`config.mk`:
```
export PLATFORM = ihp-sg13g2
export DESIGN_NAME = aer_spike_encoder
export DESIGN_NICKNAME = d
export VERILOG_FILES = /design/src/rtl/aer_spike_encoder.sv
export SDC_FILE = /design/constraint.sdc
export NUM_CORES = 1
export LEC_CHECK = 0
export BUFFER_PORTS_ARGS = -buffer_cell sg13g2_buf_2
export CAP_MARGIN = 40
export CELL_PAD_IN_SITES_DETAIL_PLACEMENT = 1
export CELL_PAD_IN_SITES_GLOBAL_PLACEMENT = 2
export CORE_UTILIZATION = 35
export CTS_CLUSTER_DIAMETER = 200
export DETAILED_ROUTE_END_ITERATION = 16
export PLACE_DENSITY = 0.87
export REMOVE_ABC_BUFFERS = 1
export SYNTH_ARGS = -nofsm -noshare
export SYNTH_HDL_FRONTEND = slang
export SYNTH_SLANG_ARGS = --single-unit
```
`constraint.sdc`:
```
create_clock -name clk -period 1.3 [get_ports clk]
set_input_delay 0.26 -clock clk [delete_from_list [all_inputs] [get_ports clk]]
set_output_delay 0.26 -clock clk [all_outputs]
set_load 0.01 [all_outputs]
```
`src/rtl/aer_spike_encoder.sv`:
```
// AER transmit encoder: captures one spike vector per timestep and streams the
// index of every set bit, lowest first, over a valid/ready channel.
module aer_spike_encoder #(
  parameter int unsigned N_NEURONS = 8,
  parameter int unsigned ADDR_W    = 3
) (
  input  logic                clk,
  input  logic                rst_n,
  input  logic [N_NEURONS-1:0] spikes_in,
  input  logic                step,
  output logic                step_ready,
  output logic                aer_valid,
  input  logic                aer_ready,
  output logic [ADDR_W-1:0]   aer_addr,
  output logic                aer_last,
  output logic                step_done,
  output logic [ADDR_W:0]     event_count,
  output logic                step_dropped
);

  typedef enum logic [1:0] {
    S_IDLE,
    S_EMIT,
    S_DONE
  } state_t;

  state_t               state_q;
  logic [N_NEURONS-1:0] pending_q;
  logic [ADDR_W:0]      count_q;
  logic [ADDR_W:0]      event_count_q;
  logic                 step_dropped_q;

  logic [N_NEURONS-1:0] pending_rest;
  logic                 one_left;
  logic [ADDR_W-1:0]    lowest_idx;

  // Clearing the lowest set bit and testing for a single remaining bit both
  // reduce to pending & (pending - 1).
  always_comb begin
    pending_rest = pending_q & (pending_q - N_NEURONS'(1));
    one_left     = (pending_q != '0) && (pending_rest == '0);
  end

  always_comb begin
    lowest_idx = '0;
    for (int unsigned i = N_NEURONS; i > 0; i--) begin
      if (pending_q[i-1]) lowest_idx = ADDR_W'(i - 1);
    end
  end

  always_ff @(posedge clk) begin
    if (!rst_n) begin
      state_q        <= S_IDLE;
      pending_q      <= '0;
      count_q        <= '0;
      event_count_q  <= '0;
      step_dropped_q <= 1'b0;
    end else begin
      case (state_q)
        S_IDLE: begin
          if (step) begin
            pending_q <= spikes_in;
            count_q   <= '0;
            state_q   <= (spikes_in != '0) ? S_EMIT : S_DONE;
          end
        end
        S_EMIT: begin
          if (step) step_dropped_q <= 1'b1;
          if (aer_ready) begin
            pending_q <= pending_rest;
            count_q   <= count_q + (ADDR_W + 1)'(1);
            if (one_left) state_q <= S_DONE;
          end
        end
        S_DONE: begin
          if (step) step_dropped_q <= 1'b1;
          event_count_q <= count_q;
          state_q       <= S_IDLE;
        end
        default: state_q <= S_IDLE;
      endcase
    end
  end

  // All outputs decode registered state only; aer_ready never reaches aer_valid.
  assign step_ready   = (state_q == S_IDLE);
  assign aer_valid    = (state_q == S_EMIT);
  assign aer_addr     = (state_q == S_EMIT) ? lowest_idx : '0;
  assign aer_last     = (state_q == S_EMIT) && one_left;
  assign step_done    = (state_q == S_DONE);
  assign event_count  = event_count_q;
  assign step_dropped = step_dropped_q;

endmodule

```
==> results by group <==
Critical path
  – Worst Setup Start Kind: flip-flop
  – Endpoint class of the critical path: output pin
  – Data required time of the worst path: 1.04 ns
  – Worst setup path class: flip-flop to output pin
  – Largest fanout on the critical path: 5
  – Cell type of the slowest stage on the worst timing path: sg13g2_or4_1
  – Cell chain of the critical path: or4_1 > buf_1 > nor4_2 > nor3_1 > and2_1 > buf_2
  – Critical Path Max Stage Delay: 0.23 ns
  – Data arrival time of the critical path: 1.08 ns

Power
  – Leakage dissipation: 189 nW
  – Worst voltage drop across the vdd grid: 2750 µV
  – Pwr per Cell Area: 522 nW/µm²

Clocking
  – Clock insertion delay at the later pin of the skew report: 0.20 ns
  – Clock transition time at the flip-flop clock pins of the worst setup and hold paths: 0.04 ns
  – Number of H-tree levels: 2
  – Number of buffers inserted during clock tree synthesis: 5
  – Clock tree from TritonCTS: built
  – Post-cts hold buffer count: 0
  – Number of clock sinks: 19
  – Clock tree root driver cell: sg13g2_buf_4
  – Worst-case clock buffer depth: 2

Timing
  – Fin Setup TNS: -0.0366 ns
  – Worst Setup Slack, final: -0.0366 ns
  – Final Slew Violations: 0
  – Worst slew margin relative to its limit: 0.900
  – RSZ-0062 raised after global routing: yes
  – Clk_skew: 0.00475 ns
  – Portion of the clock cycle consumed by the worst path in the final layout: 1.03
  – Final-report setup violation count: 1
  – F_max: 0.748 GHz
  – Time the worst path needs with I/O delays and setup: 1.34 ns
  – Least-Margin Pin Slew: 0.251 ns
  – Final count of hold timing violations: 0
  – Number of max-fanout violations in the final report: 0

Run status
  – Violated checks: setup timing
  – Status: finished with violations

Layout
  – Fraction of layout cells with a size suffix above 1: 0.194
  – Number of nets in the finished design: 219
  – Total area of multi-input combinational cells: 1040 µm²
  – Antenna diodes: 0
  – Area added between synthesis and finish: 24.2%
  – # fillers: 448
  – Post-route standard cell area excluding fillers: 2650 µm²
  – Sequential cell area in the final layout: 942 µm²

Synthesis
  – Fraction of synthesized area in multiplexers: 0.0340
  – Register area share after synthesis: 0.437
  – Post-synthesis share of cell area spent on and, or, nand and nor gates: 0.296
  – Number of flip-flops and latches in the synthesized netlist: 19
  – Synth Instances: 144
  – Compound-Gate Fraction of Synth Area: 0.143
  – Average cell area after synthesis: 14.8 µm²
  – Count of warnings emitted by yosys: 1
  – Most instantiated flip-flop cell in the synthesis netlist: sg13g2_dfrbpq_1
  – Number of distinct library cell variants in the gate-level netlist after synthesis: 26
  – Area of the mapped netlist: 2130 µm²
  – Fraction of synthesized cell area in xor and xnor cells: 0.00681
  – Largest family of logic cells by synthesized area: simple AND/OR/NAND/NOR gates

Die
  – Die area: 12800 µm²
  – Boundary Pins: 24
  – Die extent in x: 113 µm
  – Starting density of the core: 0.363
  – Placeable core area: 5880 µm²
  – Core Rows: 20
  – Floorplan die height: 113 µm
  – Number of well-tap cells placed: 0

Detailed routing
  – Detailed-routing wirelength on Metal2: 2960 µm
  – Average via count per standard cell: 5.60
  – Wire length reported by the detailed router: 4990 µm
  – Average wire length per cell after detail routing: 24.2 µm
  – Routed wire length on Metal3: 1790 µm
  – Number of vias in the routed layout: 1153
  – First drt pass iteration count: 4
  – Top Metal Used: Metal4
  – Number of nets still failing antenna checks after routing: 0
  – Residual DRC: 0
  – Starting DRT DRC Count: 88
  – Metal4 Wirelength: 240 µm

Placed design
  – Count of input and output buffers: 23
  – Post-detailed-placement half-perimeter wirelength: 3720 µm
  – Worst Setup Slack post-DPL: 0.104 ns
  – RePlAce Congestion: 0.464
  – Placed instance area: 2440 µm²

Global route
  – Pin count of the biggest net entering global routing: 9
  – Aggregate global-route resource usage: 0.0574
  – Total congestion overflow: 0
  – Wire length of the first global-routing pass: 7750 µm
  – Vias in the first global route: 1180
  – Antenna violations before repair: 0

Job
  – Max-cap violation count: 0

Worst hold path
  – Class of the worst hold path: input pin to flip-flop
==> metrics by stage <==
| stage | instances | utilization | power, W | hold WS, ns |
|---|---|---|---|---|
| 6_report | 206 | 0.450 | 0.00138 | 0.264 |
| 5_1_grt | 206 | 0.450 | 0.00145 | 0.263 |
| 4_1_cts | 204 | 0.446 | 0.00138 | 0.264 |
| 3_5_place_dp | 187 | 0.415 | 0.00107 | 0.290 |
| 3_3_place_gp | 187 | 0.415 | 0.00106 | 0.275 |
| 2_1_floorplan | 152 | - | 0.000983 | 0.287 |
==> power by group <==
group	switching [W]	internal, W
registers	0.0000216	0.000823
logic	0.000135	0.000112
clock network	0.000148	0.000144
total	0.000304	0.00108
==> routing by layer <==
metal,global-route usage,vias up
Metal1,-,617
Metal4,0.00303,0
Metal2,0.169,509
Metal5,0,-
Metal3,0.0702,27
==> cell usage in the layout (no fill, tap or decap) <==
| cell | instances |
|---|---|
| sg13g2_inv_2 | 1 |
| sg13g2_buf_2 | 23 |
| sg13g2_nor4_2 | 2 |
| sg13g2_tiehi | 19 |
| sg13g2_nor4_1 | 3 |
| sg13g2_a21o_1 | 1 |
| sg13g2_dfrbpq_2 | 6 |
| sg13g2_and2_1 | 7 |
| sg13g2_nor2_1 | 9 |
| sg13g2_buf_1 | 24 |
| sg13g2_nor3_1 | 11 |
| sg13g2_a21oi_1 | 8 |
| sg13g2_a22oi_1 | 8 |
| sg13g2_nor2b_1 | 15 |
| sg13g2_buf_4 | 6 |
| sg13g2_nand3_1 | 2 |
| sg13g2_dfrbpq_1 | 13 |
| sg13g2_inv_1 | 9 |
| sg13g2_xor2_1 | 1 |
| sg13g2_a221oi_1 | 1 |
| sg13g2_nand2b_1 | 3 |
| sg13g2_mux2_1 | 4 |
| sg13g2_nor3_2 | 2 |
| sg13g2_o21ai_1 | 13 |
| sg13g2_or4_1 | 3 |
| sg13g2_nand2_1 | 12 |
==> cell usage after synthesis, drive strengths merged, types with 2 or more instances <==
| master | number | area, µm² |
|---|---|---|
| a21oi | 8 | 72.6 |
| a22oi | 8 | 86.8 |
| and2 | 7 | 63.5 |
| buf | 10 | 120 |
| dfrbpq | 19 | 931 |
| inv | 9 | 50.8 |
| mux2 | 4 | 72.6 |
| nand2 | 12 | 87.1 |
| nand2b | 3 | 27.2 |
| nand3 | 2 | 18.1 |
| nor2 | 9 | 65.3 |
| nor2b | 15 | 136 |
| nor3 | 13 | 125 |
| nor4 | 5 | 65.3 |
| o21ai | 13 | 118 |
| or4 | 3 | 43.5 |
==> final cells by class <==
cell class / instances / share of cell area
multi-input cells: 105 / 0.393
flip-flops and latches: 19 / 0.356
repair buffers: 48 / 0.150
tie cells: 19 / 0.0521
clock buffers: 5 / 0.0274
inverters: 9 / 0.0192
clock inverters: 1 / 0.00206
==> cell families after synthesis <==
family	after synthesis
XOR/XNOR	1
AO/OA/AOI/OAI	31
other	1
multiplexers	4
buffers and inverters	19
AND/OR/NAND/NOR	69
flip-flops	19
==> flip-flops by register name, indices dropped and copies added (netlist names) <==
| register | flops |
|---|---|
| event_count | 4 |
| count_q | 4 |
| pending_q | 8 |
| step_dropped | 1 |
| state_q | 2 |
==> worst max-delay path: cells and delay by family (launching register included) <==
family,cells,cell delay [ns]
simple gates,4,0.52
flops,1,0.20
buf+inv,2,0.17
==> worst paths after layout <==
check | startpoint | end | slack [ns] | cells past startpoint
setup / recovery | pending_q[1] | aer_last | -0.04 | 6
setup reg to reg | pending_q[1] | state_q[0] | 0.06 | 8
hold / removal | rst_n | event_count[2] | 0.26 | 2
hold reg to reg | step_dropped | step_dropped | 0.30 | 2
==> repair_timing <==
item                                    4_1_cts  5_1_grt
resized for setup                             5        3
endpoints found under the setup margin        2        3
setup buffers                                11        2
pin swaps                                     3        3
Note: power is estimated with default switching activity, not from simulation.
